**src/rtl/sar_pkg.sv**
```systemverilog
// Shared types and default sizing for the SAR conversion sequencer.
// Holds the FSM state encoding and the {init, samp, comp, logi} phase vector.
package sar_pkg;

  localparam int CNT_W_DEF    = 8;
  localparam int BIT_W_DEF    = 4;
  localparam int MAX_BITS_DEF = 12;

  typedef enum logic [2:0] {
    IDLE = 3'd0,
    INIT = 3'd1,
    SAMP = 3'd2,
    COMP = 3'd3,
    LOGI = 3'd4,
    DONE = 3'd5
  } state_t;

  typedef struct packed {
    logic init;
    logic samp;
    logic comp;
    logic logi;
  } phase_t;

  localparam phase_t PH_NONE = 4'b0000;
  localparam phase_t PH_INIT = 4'b1000;
  localparam phase_t PH_SAMP = 4'b0100;
  localparam phase_t PH_COMP = 4'b0010;
  localparam phase_t PH_LOGI = 4'b0001;

endpackage

```
**src/rtl/sar_phase_cnt.sv**
```systemverilog
// Loadable down-counter with a zero flag, shared by the sample and compare phases.
// Saturates at zero, so a full-scale load never wraps early.
module sar_phase_cnt #(
  parameter int CNT_W = 8
) (
  input  logic             clk,
  input  logic             rst_n,
  input  logic             i_srst,
  input  logic             i_load,
  input  logic [CNT_W-1:0] i_load_val,
  input  logic             i_dec,
  output logic             o_zero
);

  logic [CNT_W-1:0] r_cnt;

  // phase length counter
  always_ff @(posedge clk or negedge rst_n) begin
    if (!rst_n) begin
      r_cnt <= '0;
    end else if (i_srst) begin
      r_cnt <= '0;
    end else if (i_load) begin
      r_cnt <= i_load_val;
    end else if (i_dec && (r_cnt != '0)) begin
      r_cnt <= r_cnt - CNT_W'(1);
    end
  end

  assign o_zero = (r_cnt == '0);

endmodule

```
**src/rtl/sar_seqgen.sv**
```systemverilog
// SAR conversion timing sequencer: one start trigger becomes init, sample,
// then nbits x (compare, logic) strobes, all registered.
module sar_seqgen
  import sar_pkg::*;
#(
  parameter int CNT_W    = CNT_W_DEF,
  parameter int BIT_W    = BIT_W_DEF,
  parameter int MAX_BITS = MAX_BITS_DEF
) (
  input  logic             clk,
  input  logic             rst_n,
  input  logic             start,
  input  logic             abort,
  input  logic             cont,
  input  logic [CNT_W-1:0] cfg_samp_len,
  input  logic [CNT_W-1:0] cfg_comp_len,
  input  logic [BIT_W-1:0] cfg_nbits,
  output logic             seq_init,
  output logic             seq_samp,
  output logic             seq_comp,
  output logic             seq_logi,
  output logic [BIT_W-1:0] bit_idx,
  output logic             busy,
  output logic             done
);

  state_t           r_state;
  phase_t           r_phase;
  logic             r_busy;
  logic             r_done;
  logic [BIT_W-1:0] r_bit_idx;
  logic [CNT_W-1:0] r_samp_len;
  logic [CNT_W-1:0] r_comp_len;
  logic [BIT_W-1:0] r_nbits;

  logic [CNT_W-1:0] w_samp_eff;
  logic [CNT_W-1:0] w_comp_eff;
  logic [BIT_W-1:0] w_nbits_eff;
  logic             w_go_init;
  logic             w_cnt_load;
  logic             w_cnt_dec;
  logic             w_cnt_zero;
  logic [CNT_W-1:0] w_cnt_val;

  function automatic logic [CNT_W-1:0] len_eff(input logic [CNT_W-1:0] len);
    return (len == '0) ? CNT_W'(1) : len;
  endfunction

  assign w_samp_eff = len_eff(cfg_samp_len);
  assign w_comp_eff = len_eff(cfg_comp_len);

  // effective bit count: 0 -> 1, above MAX_BITS -> MAX_BITS
  always_comb begin
    if (cfg_nbits == '0) begin
      w_nbits_eff = BIT_W'(1);
    end else if (cfg_nbits > BIT_W'(MAX_BITS)) begin
      w_nbits_eff = BIT_W'(MAX_BITS);
    end else begin
      w_nbits_eff = cfg_nbits;
    end
  end

  // conversion launch from IDLE, or straight out of DONE
  always_comb begin
    w_go_init = 1'b0;
    case (r_state)
      IDLE:    w_go_init = start;
      DONE:    w_go_init = cont | start;
      default: w_go_init = 1'b0;
    endcase
  end

  // phase counter control; lengths come from the latched config
  always_comb begin
    w_cnt_load = 1'b0;
    w_cnt_dec  = 1'b0;
    w_cnt_val  = '0;
    case (r_state)
      INIT: begin
        w_cnt_load = 1'b1;
        w_cnt_val  = r_samp_len - CNT_W'(1);
      end
      SAMP: begin
        if (w_cnt_zero) begin
          w_cnt_load = 1'b1;
          w_cnt_val  = r_comp_len - CNT_W'(1);
        end else begin
          w_cnt_dec = 1'b1;
        end
      end
      COMP: w_cnt_dec = 1'b1;
      LOGI: begin
        w_cnt_load = 1'b1;
        w_cnt_val  = r_comp_len - CNT_W'(1);
      end
      default: w_cnt_load = 1'b0;
    endcase
  end

  sar_phase_cnt #(.CNT_W(CNT_W)) u_phase_cnt (
    .clk        (clk),
    .rst_n      (rst_n),
    .i_srst     (abort),
    .i_load     (w_cnt_load),
    .i_load_val (w_cnt_val),
    .i_dec      (w_cnt_dec),
    .o_zero     (w_cnt_zero)
  );

  // sequencer FSM; outputs registered with the next state
  always_ff @(posedge clk or negedge rst_n) begin
    if (!rst_n) begin
      r_state    <= IDLE;
      r_phase    <= PH_NONE;
      r_busy     <= 1'b0;
      r_done     <= 1'b0;
      r_bit_idx  <= '0;
      r_samp_len <= '0;
      r_comp_len <= '0;
      r_nbits    <= '0;
    end else if (abort) begin
      r_state   <= IDLE;
      r_phase   <= PH_NONE;
      r_busy    <= 1'b0;
      r_done    <= 1'b0;
      r_bit_idx <= '0;
    end else if (w_go_init) begin
      r_state    <= INIT;
      r_phase    <= PH_INIT;
      r_busy     <= 1'b1;
      r_done     <= 1'b0;
      r_bit_idx  <= '0;
      r_samp_len <= w_samp_eff;
      r_comp_len <= w_comp_eff;
      r_nbits    <= w_nbits_eff;
    end else begin
      case (r_state)
        IDLE: begin
          r_phase <= PH_NONE;
          r_busy  <= 1'b0;
          r_done  <= 1'b0;
        end
        INIT: begin
          r_state   <= SAMP;
          r_phase   <= PH_SAMP;
          r_bit_idx <= r_nbits - BIT_W'(1);
        end
        SAMP: begin
          if (w_cnt_zero) begin
            r_state <= COMP;
            r_phase <= PH_COMP;
          end
        end
        COMP: begin
          if (w_cnt_zero) begin
            r_state <= LOGI;
            r_phase <= PH_LOGI;
          end
        end
        LOGI: begin
          if (r_bit_idx != '0) begin
            r_state   <= COMP;
            r_phase   <= PH_COMP;
            r_bit_idx <= r_bit_idx - BIT_W'(1);
          end else begin
            r_state <= DONE;
            r_phase <= PH_NONE;
            r_busy  <= 1'b0;
            r_done  <= 1'b1;
          end
        end
        DONE: begin
          r_state <= IDLE;
          r_done  <= 1'b0;
        end
        default: begin
          r_state   <= IDLE;
          r_phase   <= PH_NONE;
          r_busy    <= 1'b0;
          r_done    <= 1'b0;
          r_bit_idx <= '0;
        end
      endcase
    end
  end

  assign seq_init = r_phase.init;
  assign seq_samp = r_phase.samp;
  assign seq_comp = r_phase.comp;
  assign seq_logi = r_phase.logi;
  assign bit_idx  = r_bit_idx;
  assign busy     = r_busy;
  assign done     = r_done;

endmodule

```
**config.mk**
```make
export PLATFORM = ihp-sg13g2
export DESIGN_NAME = sar_seqgen
export DESIGN_NICKNAME = d
export VERILOG_FILES = /design/src/rtl/sar_pkg.sv /design/src/rtl/sar_phase_cnt.sv /design/src/rtl/sar_seqgen.sv
export SDC_FILE = /design/constraint.sdc
export NUM_CORES = 1
export LEC_CHECK = 0
export ABC_AREA = 0
export BUFFER_PORTS_ARGS = -buffer_cell sg13g2_buf_1
export CORE_UTILIZATION = 30
export CTS_CLUSTER_DIAMETER = 40
export DETAILED_ROUTE_END_ITERATION = 8
export GPL_ROUTABILITY_DRIVEN = 0
export PLACE_DENSITY_LB_ADDON = 0.25
export SLEW_MARGIN = 5
export SYNTH_ARGS = -nofsm -noshare
export SYNTH_HDL_FRONTEND = slang
export SYNTH_SLANG_ARGS = --single-unit
```
**constraint.sdc**
```tcl
create_clock -name clk -period 1.7 [get_ports clk]
set_input_delay 0.17 -clock clk [delete_from_list [all_inputs] [get_ports clk]]
set_output_delay 0.17 -clock clk [all_outputs]
set_load 0.1 [all_outputs]
```
After elaboration in Yosys (flattened, before gate mapping):

Index checks and enable logic that the tools add are counted.

* register bits: 41
* output and inout bits: 10
* word-level logic and storage cells: 91
* input port bits: 25

* add/sub/neg operators: 5
* order comparisons: 1
* equality and inequality tests: 14
* multiplexer cells: 38
* reduce and logical (&&, ||, !) cells: 19
* bitwise logic cells: 2

Operator list (number)
* 8-bit two-way mux: 6
* 4-bit two-way mux: 9
* 8-bit logical NOT: 3
* 8-bit one-hot mux with 3 select lines: 1
* 8-bit by 1-bit subtractor with 8-bit output (second input constant): 3
* 4-bit one-hot mux with 5 select lines: 1
* 3-bit two-way mux: 5
* 3-bit one-hot mux with 5 select lines: 1
* 4-bit one-hot mux with 3 select lines: 1
* 1-bit one-hot mux with 2 select lines: 5
* 3-bit by 1-bit != test with 1-bit output (second input constant): 3
* 1-bit two-way mux: 8
* 4-bit by 3-bit != test with 1-bit output (second input constant): 2
* 4-bit != test (second input constant): 2
* 2-bit AND reduction: 4
* 8-bit nonzero test: 1
* 4-bit OR reduction: 2
* 4-bit by 1-bit subtractor with 4-bit output (second input constant): 2
* 3-bit by 2-bit == test with 1-bit output (second input constant): 2
* 3-bit == test (second input constant): 2
* 3-bit != test (second input constant): 2
* 3-bit AND reduction: 2
* 4-bit > comparator (second input constant): 1
* 4-bit logical NOT: 1
* other kinds (10): 10

Longest topological paths before layout:

Gate-level depths: netlist (run 1).

* depth in word-level cells: 7
* depth in mapped cells: 7
* depth with buffers taken out: 5

Hierarchy:

From an unflattened synthesis (run 1), not the netlist that was laid out.

* cells, all modules: 270
* area, all modules: 4401.5 um^2

Modules (own cells, without submodules)
* sar_seqgen: area an instance 3527.1 um^2, seq. area each 1616.6 um^2, times used 1, cells an instance 211
* sar_phase_cnt: area an instance 874.5 um^2, seq. area each 391.9 um^2, times used 1, cells an instance 59

Worst setup path after synthesis (run 1):

No wires, ideal clock.

* path kind: register to register
* start point: register r_bit_idx[0], in the netlist bit_idx[0]
* end point: register r_bit_idx[0], in the netlist bit_idx[0]
* library setup time: 0.139 ns
* required time: 1.561 ns
* arrival time: 1.198 ns
* setup slack: 0.363 ns
* cell stages (with the launch flop): 6
* buffers on the path: 0
* period minus slack after synthesis: 1.337 ns
* cell sequence: dfrbpq_1 -> nor4_2 -> o21ai_1 -> a221oi_1 -> o21ai_1 -> o21ai_1

* word-level cells in the longest chain between the ends: 5
* elaborated cells between the ends (all ways): 8
* classes of those cells: add/sub: 1; eq/ne: 1; mux: 4; reduce/logical: 2

RTL lines
* start: declaration: RTL line sar_seqgen.sv:31 `logic [BIT_W-1:0] r_bit_idx;`
* start signal: assignment: RTL line sar_seqgen.sv:146 `r_bit_idx <= r_nbits - BIT_W'(1);`
* start signal: assignment: RTL line sar_seqgen.sv:164 `r_bit_idx <= r_bit_idx - BIT_W'(1);`
* 4-bit by 1-bit subtractor with 4-bit output: RTL line sar_seqgen.sv:164
* 4-bit two-way mux: RTL line sar_seqgen.sv:161 `if (r_bit_idx != '0) begin`
* 4-bit one-hot mux with 3 select lines: RTL line sar_seqgen.sv:137 `case (r_state)`
* 4-bit two-way mux: RTL line sar_seqgen.sv:127 `end else if (w_go_init) begin`
* 4-bit two-way mux: RTL line sar_seqgen.sv:121 `end else if (abort) begin`

Several ways; a longest one is shown, not always the timed one. The select of a mux whose other input is x is not followed.
A chain may end at the register's enable or synchronous reset.

Worst setup path after layout (run 1):

* start point: register r_state[2]
* end point: register r_samp_len[3]

* word-level cells in the longest chain between the ends: 3
* elaborated cells between the ends (all ways): 4
* classes of those cells: eq/ne: 1; mux: 1; reduce/logical: 2

RTL lines
* start: declaration: RTL line sar_seqgen.sv:27 `state_t r_state;`
* start signal: assignment: RTL line sar_seqgen.sv:113 `r_state <= IDLE;`
* start signal: assignment: RTL line sar_seqgen.sv:122 `r_state <= IDLE;`
* start signal: assignment: RTL line sar_seqgen.sv:128 `r_state <= INIT;`
* 3-bit == test or 3-bit logical NOT (tied branches): RTL line sar_seqgen.sv:66 `case (r_state)`
* 1-bit one-hot mux with 2 select lines (*): RTL line sar_seqgen.sv:66
* 2-bit AND reduction (no line) (*)
* end signal: assignment: RTL line sar_seqgen.sv:133 `r_samp_len <= w_samp_eff;`
* end: declaration: RTL line sar_seqgen.sv:32 `logic [CNT_W-1:0] r_samp_len;`

Mark *: on every way between the ends. The rest lies on a longest branch, timed or not.

==> results of run 1 <==
==> power groups by stage <==
stage | Clock [mW] | Sequential, mW | Combinational, mW
global route | 0.496 | 2.10 | 1.32
finish | 0.443 | 2.04 | 1.21
floorplan | 0 | 2.11 | 0.876
detailed placement | 0 | 2.06 | 1.19
CTS | 0.452 | 2.05 | 1.20
global placement | 0 | 2.06 | 1.21
==> stage by stage <==
step	hold WS (ns)	util, %	worst slack [ns]	power, mW	instances
final	0.115	34.2	0.310	3.69	327
after global routing	0.108	34.2	0.152	3.91	327
after CTS	0.105	34.2	0.282	3.71	327
after detailed placement	0.301	33.0	0.301	3.25	311
after global placement	0.305	33.0	0.389	3.26	311
after floorplan	0.267	-	0.363	2.99	268
==> synth_stat cells, drive strengths merged <==
library cell / n
a221oi: 3
inv: 14
a22oi: 17
o21ai: 28
nand2: 9
nor3: 15
a21oi: 17
xor2: 6
and2: 3
buf: 11
nand4: 2
dfrbpq: 41
xnor2: 6
or3: 2
or2: 3
nor2: 24
mux2: 22
or4: 2
nand2b: 9
nor2b: 7
and4: 1
nand3b: 1
a21o: 6
nand3: 8
nor4: 11
==> area by class of cell <==
type | count | share of cell area (%)
timing repair buffer | 54 | 8.23
sequential | 41 | 41.2
multi-input combinational | 202 | 45.5
clock buffer | 9 | 2.68
clock inverter | 7 | 0.782
inverter | 14 | 1.56
==> flip-flops by register name (all words and copies together), names as in the netlist, 3 cells and up <==
| signal | flops |
|---|---|
| r_state | 3 |
| r_nbits | 4 |
| bit_idx | 4 |
| u_phase_cnt.r_cnt | 8 |
| r_comp_len | 8 |
| r_samp_len | 8 |
==> metal layers <==
metal | vias to the layer above | share of wire (%) | GRT usage, %
Metal4 | 0 | 1.1 | 0
Metal2 | 989 | 52 | 11.8
Metal1 | 1116 | - | -
Metal5 | - | 0 | 0
Metal3 | 24 | 46 | 8.16
==> cell families (layout without fill, tap and decap cells) <==
| family | count (synthesis) | count (layout) | share of synthesized area [%] |
|---|---|---|---|
| AOI/OAI and AO/OA | 71 | 71 | 16.0 |
| xor gates and xnor gates | 12 | 12 | 3.92 |
| buffers and inverters | 25 | 84 | 5.06 |
| DFF | 41 | 41 | 45.2 |
| muxes | 22 | 22 | 8.97 |
| and+or+nand+nor | 97 | 97 | 20.9 |
==> cells in the final DEF, fill, tap and decap left out, drive strengths merged, types with 7 or more instances in the layout <==
| cell type | netlist | routed |
|---|---|---|
| nand3 | 8 | 8 |
| nor3 | 15 | 15 |
| mux2 | 22 | 22 |
| a21oi | 17 | 17 |
| nand2b | 9 | 9 |
| nor4 | 11 | 11 |
| inv | 14 | 21 |
| a22oi | 17 | 17 |
| o21ai | 28 | 28 |
| dfrbpq | 41 | 41 |
| buf | 11 | 63 |
| nor2b | 7 | 7 |
| nor2 | 24 | 24 |
| nand2 | 9 | 9 |
==> path summary, 6_finish.rpt <==
| kind | from | to | slack, ns | cells past startpoint |
|---|---|---|---|---|
| min in group asynchronous | rst_n | r_samp_len[6]$_DFFE_PN0P_ | 0.31 | 1 |
| min | cfg_nbits[1] | r_nbits[1]$_DFFE_PN0P_ | 0.12 | 3 |
| max in group asynchronous | rst_n | r_state[1]$_DFFE_PN0P_ | 0.95 | 3 |
| min reg2reg | seq_samp$_DFFE_PN0P_ | seq_samp$_DFFE_PN0P_ | 0.31 | 1 |
| max reg2reg | r_state[2]$_DFFE_PN0P_ | r_samp_len[3]$_DFFE_PN0P_ | 0.31 | 5 |
| max | r_state[2]$_DFFE_PN0P_ | r_samp_len[3]$_DFFE_PN0P_ | 0.31 | 5 |
==> worst reg2reg max path, stage by stage, from the launching register on <==
cell and delay [ns]:
sg13g2_dfrbpq_1 0.25, sg13g2_nand2b_1 0.13, sg13g2_mux2_1 0.15, sg13g2_nor3_2 0.26, sg13g2_buf_1 0.27, sg13g2_mux2_1 0.21
==> impl.org, run 1 <==
** Clocking
- Root buffer cell :: sg13g2_buf_4
- Clock-pin transition on the worst setup and hold timing paths :: roughly 0.040 ns
- In this run the deepest clock path goes through 2 buffers.
- Number of buffers added by the clock tree synthesis step :: 9
- Count of cells resized by post-cts repair :: 0
- Clock Sinks :: between 40 and 50
- Clock latency at the later pin of the worst-skew pair :: between 0.2 and 0.25 ns
- TritonCTS clock tree :: built
- Number of buffers inserted for hold repair after clock tree synthesis :: 0
- Once the clock tree was built, the setup fixing pass inserted 0 buffers.
- The clock tree synthesis step divided the H-tree into 3 levels.

** Min path
- The min-delay analysis places its worst path in the category primary input to flip-flop.

** Layout
- In the final layout, the share of cells above drive strength 1 is 5.50%.
- Area taken by multi-input logic gates :: 2220 µm²
- Across the whole layout, storage elements account for 2010 µm².
- Relative to the synthesized area, the layout overhead comes to 9.46%.
- Net count reported at finish :: 347
- With fillers left out, the area of the finished cells amounts to 4870 µm².
- Fillcell total :: between 900 and 1k
- The number of antenna diodes in the final layout is 0.

** Timing
- Number of max-slew violations in the final report :: 0
- Period utilization :: 81.8%
- The total count of hold-check failures in the final report is 0.
- Setup TNS Final :: 0 ns
- Setup-violating endpoint count in the final report :: 0
- Setup repair after global routing left no endpoint under its margin.
- Slew headroom :: 80.9%
- Skew final :: 0.00683 ns
- Max Fclk :: 719 MHz
- Final min period :: 1.39 ns
- At the pin with the least slew margin, the transition time is 0.480 ns.
- The max-fanout violation count came to 0.

** Routing
- DRC violations left :: 0
- The final layout contains routed wiring with a total length of 8470 µm.
- After detailed routing, the Metal4 layer carries 91 µm of wire.
- Wire length per cell :: 25.9 µm
- Count of TritonRoute iterations in the first routing pass :: 4
- Vias :: 2129
- The count of nets left with antenna violations once routing finished came out at 0.
- After detailed routing, the number of vias per cell comes to 6.51.
- Length of routed wiring on Metal2 :: 4440 µm
- Wire segments on Metal3 add up to roughly 3900 µm in the final route.
- In this run, the number of DRC markers left after iteration 0 of detailed routing was ~130.

** Worst setup path
- Data on the critical path is required at its endpoint by 1.81 ns.
- Delay-heaviest family, CP :: simple AND/OR/NAND/NOR gates
- Largest fanout of any net on the critical path :: 8
- Worst setup path class :: flip-flop to flip-flop
- STA puts the critical path data arrival time at 1.50 ns.
- Together, buffers and inverters on the worst path number 1.
- Ordered list of cells on the worst path :: nand2b_1, mux2_1, nor3_2, buf_1, mux2_1
- The worst setup path is captured at a flip-flop.
- Startpoint type of the worst setup path :: flip-flop
- The cell that appears most often on the critical path is sg13g2_mux2_1.
- Critical Path Slowest Stage Cell :: sg13g2_buf_1
- Delay of the slowest cell on the worst path :: 0.27 ns

** Placement
- Detailed placement ended at an HPWL of 6400 µm.
- Buffers placed on the I/O ports in this run total 34.
- Placement-stage cell area :: 4700 µm²

** Power
- Share of total power in the clock network :: 12.0%
- Cell area power density :: 759 nW/µm²
- Fraction of power consumed by sequential logic :: 55.3%
- Power Internal :: 2.51 mW
- Of the total power, the share spent switching nets is about a third.
- Summed over all nets, the switching power comes to 1.18 mW.
- Across the VDD grid, the largest voltage drop is a little under 8 mV.
- Part of the total power dissipated in combinational logic :: 32.7%
- Static leakage :: 599 nW

** Die
- The design received a total of 0 well taps at floorplan.
- For this design the top-level I/O count stands at 35.
- Vertical die dimension :: 157 µm
- Site Rows :: 31
- Core area :: 14200 µm²
- Once the floorplan was initialized, standard cells occupied 31.3% of the core.
- Chip width :: 157 µm
- Die area :: about 25000 µm²

** Global routing
- Global-route wire length before repair :: 13600 µm
- Pin count of the biggest net entering global routing :: 9
- Global routing consumed, over all layers together, 4.90% of the routing resources.
- The number of antenna violations at the first check in global routing came to 0.
- Number of global-route vias before repair :: 2230
- Gr ovfl total :: 0

** Synth
- Seq/Total Area, Yosys :: 45.2%
- Synthesis produced a netlist whose cell count is 268.
- For this run, the number of Yosys warnings is 1.
- In this run, distinct cell masters in the synthesized netlist total 31.
- The top cell type by area accounts for ~45% of the synthesized area.
- Synth top area cells :: sg13g2_dfrbpq_1 (45%), sg13g2_mux2_1 (9.0%), sg13g2_o21ai_1 (5.7%)
- After synthesis the netlist holds a flip-flop and latch count of between 40 and 50.
- Netlist Area Pre-Place :: 4450 µm²
- The biggest area contributor in the post-synthesis netlist is sg13g2_dfrbpq_1.
- Synthesis produced a netlist with a net count of 293.
- Dividing the synthesized area by the synthesized cell count gives 16.6 µm².

** Flow run
- The tool flagged a number of max-cap violations equal to 0.

** Status
- The flow ran to the end, and the final reports show no timing, DRC or antenna violations.
Power figures use the tool's default switching activity.
==> inputs of run 2 (changes only) <==
--- a/config.mk
+++ b/config.mk
@@ -5,7 +5,7 @@
 export SDC_FILE = /design/constraint.sdc
 export NUM_CORES = 1
 export LEC_CHECK = 0
-export ABC_AREA = 0
+export ABC_AREA = 1
 export BUFFER_PORTS_ARGS = -buffer_cell sg13g2_buf_1
 export CORE_UTILIZATION = 30
 export CTS_CLUSTER_DIAMETER = 40
==> constraint.sdc (replaced) <==
create_clock -name clk -period 1.2 [get_ports clk]
set_input_delay 0.12 -clock clk [delete_from_list [all_inputs] [get_ports clk]]
set_output_delay 0.12 -clock clk [all_outputs]
set_load 0.1 [all_outputs]
==> run 2 against run 1 <==
The run now ends with setup timing unresolved. Critical path type unchanged. Clock-buffer cell count unchanged. Sequential cell count unchanged. Design area increased by 21%. Critical path depth increased by 7. Clock power up 44%. Sequential power is 38% higher. Largest power group unchanged. Largest cell class unchanged.
==> impl.org, run 2 <==
** Status
- Outcome :: complete, but fails checks
- The final reports fail on setup timing.

** Timing
- Final hold vios :: 0
- Setup repair after global routing missed its margin :: true
- Number of max-slew violations in the final report :: 0
- Measured against its own limit, the worst slew margin works out to 83.1%.
- At the pin with the least slew margin, the transition time is 0.423 ns.
- Counting I/O delays and the setup requirement, the final critical path takes 1.31 ns.
- For this run, the top clock speed supported by timing is 762 MHz.
- Clock skew on the completed layout was measured at 0.00903 ns.
- In the finished design, the share of the clock period the worst path needs comes to 109%.
- Number of max-fanout violations in the final report :: 0
- Setup slack on the critical path of the routed design comes to -0.112 ns.
- Setup violations remaining at the end of the flow were counted as 31.

** Worst setup path
- In this design, the critical path's most frequently occurring cell is sg13g2_nand2_2.
- The critical path contains buffers and inverters numbering 3 combined.
- Startpoint type of the worst setup path :: flip-flop
- Data arrives at the worst endpoint at 1.43 ns.
- The worst setup path is captured at a flip-flop.
- In this run the critical register-to-register path is captured at u_phase_cnt.r_cnt[0]$_DFFE_PN0P_.
- Critical Path Slowest Stage Cell :: sg13g2_dfrbpq_2
- The critical path is of the flip-flop to flip-flop type.
- The signal on the critical path passes through nor2_2, nand4_1, nor3_2, nand2_2, buf_1, nand2_2, nand3_1, buf_4, buf_1, nand2_2, nor2_2, nor2_1.
- Data on the critical path is required at its endpoint by 1.32 ns.
- Along the worst path, the maximum fanout reaches 6.
- Cell depth of the worst flop-to-flop path :: 12
- Reg2reg start :: u_phase_cnt.r_cnt[1]$_DFFE_PN0P_
- Worst R2R Setup Slack :: -0.11 ns
- Delay-heaviest family, CP :: simple AND/OR/NAND/NOR gates
- In this design, the stage delay of the slowest critical-path cell is 0.19 ns.

** Die
- Site Rows :: 31
- Well Taps :: 0
- Core area :: 14200 µm²
- Chip width :: around 160 µm
- For this configuration, the core starts out at a cell density of 31.1%.
- Measured along the y axis, the die boundary spans 156 µm.
- Ports :: 35
- Die area :: 24400 µm²

** Routing
- Dividing the detail-routed via count by the number of cells gives roughly 5.3.
- Count of TritonRoute iterations in the first routing pass :: 4
- Residual antenna-violating net count after detailed routing :: 0
- Vias :: approximately 2.3k
- Detailed Route WL :: 8900 µm
- Initial DRC count :: 118
- Dividing the detail-routed wire length by the instance count gives 20.3 µm.
- For this run, design rule violations remaining after detail routing come to 0.

** Layout
- After the last flow step, the layout net total stands at about 460.
- Share of cells above drive strength 1 :: 24.6%
- In the layout the commonest cells are sg13g2_buf_1 (104), sg13g2_dfrbpq_1 (37), sg13g2_nand2_1 (36), sg13g2_inv_1 (35), sg13g2_nor2_2 (33).
- The largest registers in the layout are r_comp_len x8, r_samp_len x8, u_phase_cnt.r_cnt x8.
- Counting the fill cells in the layout gives 937.
- The repair_antennas step left the layout with diodes totalling 0.
- The area growth from synthesis to layout is 34.0%.
- Summed area of non-filler cells in the final layout :: a little under 6000 µm²
- The library cell used most frequently in the layout, excluding fill and tap cells, is sg13g2_buf_1.

** Synth
- Synth top area cells :: sg13g2_dfrbpq_1 (46%), sg13g2_nand2_1 (7.6%), sg13g2_o21ai_1 (6.2%)
- Main flop type after synthesis :: sg13g2_dfrbpq_1
- Share of Yosys cell area claimed by the top area cell type :: around 46%
- Synth Instances :: 304
- The synthesized netlist occupies a cell area of 4410 µm².
- The share of the Yosys chip area taken by registers is between 40% and 50%.
- Counting instances in the post-synthesis netlist gives the leading cell types as sg13g2_nand2_1 (46), sg13g2_dfrbpq_1 (41), sg13g2_nor2_1 (35), sg13g2_inv_1 (33), sg13g2_o21ai_1 (30).
- Post-synthesis average cell area :: between 10 and 15 µm²
- Synthesized netlist net count :: 329
- Distinct cell type count of the synthesized netlist :: 29
- By instance count, the leading cell after synthesis is sg13g2_nand2_1.
- Synthesis inferred 41 register bits.
- For this run, the number of Yosys warnings is 1.
- Cell type contributing the most total cell area after synthesis :: sg13g2_dfrbpq_1

** Global routing
- Number of global-route vias before repair :: 2437
- Pin count of the biggest net entering global routing :: 9
- Global-route wire length before repair :: 14000 µm
- Global-route usage over all layers :: roughly 5.1%
- Gr ovfl total :: 0
- Number of antenna violations at the first check in global routing :: 0

** Min path
- Number of instances on the worst hold path :: 3
- Min-Delay Startpoint :: cfg_samp_len[7]
- Sink of the worst hold path :: r_samp_len[7]$_DFFE_PN0P_
- Path class of the lowest-slack min-delay path :: primary input to flip-flop

** Clocking
- Counting every sink on the clock net gives 41.
- H-tree depth :: 3
- Number of buffers on the longest clock path :: 2
- Clock latency at the later pin of the worst-skew pair :: between 0.2 and 0.25 ns
- In this run, CTS created clock tree buffers numbering 9.
- Clock-pin transition on the worst setup and hold timing paths :: roughly 0.05 ns
- CTS placed an instance of sg13g2_buf_4 at the clock tree root.
- Number of buffers inserted for hold repair after clock tree synthesis :: 0
- TritonCTS built the clock tree.

** Placement
- Placement-stage cell area :: 5120 µm²
- Prior to clock tree synthesis, the placed netlist has a worst setup slack of -0.146 ns.
- Port Buf Inserts :: 34
- The HPWL after detailed placement is 6810 µm.

** Power
- Cell area power density :: 1030 nW/µm²
- Static leakage :: 541 nW
- IR analysis of the VDD net gives a maximum drop of between 20 and 30 mV.

** Flow run
- Max Cap Viol :: 0
run 2: cell count changes after synthesis, sizes merged, moves of 5 or more:
cell    previous run  this run
a22oi             17         2
inv               14        35
mux2              22        10
nand2              9        56
nand2b             9         4
nand4              2        10
nor2              24        52
nor3              15         8
nor4              11         3
xnor2              6        14
xor2               6         1
run 2: cell families (layout without fill, tap and decap cells):
kind of cell	count (synthesis)	after routing	synth area share, %
compound gates	48	48	10.3
simple gates	148	148	28.9
mux	10	10	4.11
buf+inv	42	177	6.25
xor+xnor	15	15	4.93
flops	41	41	45.5
run 2: timing repair:
| item | CTS | global route |
|---|---|---|
| cloned | 0 | 0 |
| endpoints found under the setup margin | 39 | 41 |
| gates resized for setup | 27 | 47 |
| pin swaps | 22 | 14 |
| setup buffers | 18 | 11 |
run 2: worst max-delay path by stage:
stage | startpoint | end | slack [ns] | depth (start not counted)
3_5_place_dp | r_state[0]$_DFFE_PN0P_ | r_samp_len[4]$_DFFE_PN0P_ | -0.15 | 9
4_1_cts | u_phase_cnt.r_cnt[1]$_DFFE_PN0P_ | u_phase_cnt.r_cnt[6]$_DFFE_PN0P_ | -0.03 | 10
3_3_place_gp | r_state[0]$_DFFE_PN0P_ | r_samp_len[6]$_DFFE_PN0P_ | -0.15 | 9
5_1_grt | u_phase_cnt.r_cnt[1]$_DFFE_PN0P_ | u_phase_cnt.r_cnt[3]$_DFFE_PN0P_ | -0.20 | 12
2_1_floorplan | u_phase_cnt.r_cnt[0]$_DFFE_PN0P_ | u_phase_cnt.r_cnt[4]$_DFFE_PN0P_ | -0.04 | 10
6_report | u_phase_cnt.r_cnt[1]$_DFFE_PN0P_ | u_phase_cnt.r_cnt[0]$_DFFE_PN0P_ | -0.11 | 12
run 2: worst min-delay path, stage by stage:
cell and delay (ns):
sg13g2_buf_1 0.06, sg13g2_nand2_1 0.04, sg13g2_o21ai_1 0.04
run 2: power by group:
part	switching (mW)	internal, mW	total, mW
Combinational	1.44	1.21	2.64
Clock	0.345	0.293	0.638
Sequential	0.213	2.60	2.82
Total	1.99	4.10	6.10
run 2: final cells by class:
| cell class | count | area (µm²) | area share [%] |
|---|---|---|---|
| clock buffer | 9 | 131 | 2.21 |
| clock inverter | 7 | 38.1 | 0.644 |
| inverter | 35 | 221 | 3.74 |
| multi-input combinational | 221 | 2280 | 38.5 |
| sequential | 41 | 2020 | 34.1 |
| timing repair buffer | 126 | 1230 | 20.9 |
run 2: routing by layer:
metal,share of wire [%],vias to the layer above,wire length (µm),GRT usage [%]
Metal1,-,1294,-,-
Metal2,53,989,4720,12.3
Metal3,45,33,4010,8.35
Metal4,1.8,0,161,0
Metal5,0,-,0,0
run 2: metrics by stage:
step	util, %	TNS, ns	std cells	power (mW)	hold WS [ns]
finish	41.7	-1.66	439	6.10	0.0606
global route	41.7	-4.36	439	6.49	0.0502
CTS	39.1	-0.154	430	5.87	0.0486
detailed placement	36.1	-2.85	397	5.02	0.285
global placement	36.1	-2.89	397	4.99	0.284
floorplan	-	-0.214	304	4.37	0.217
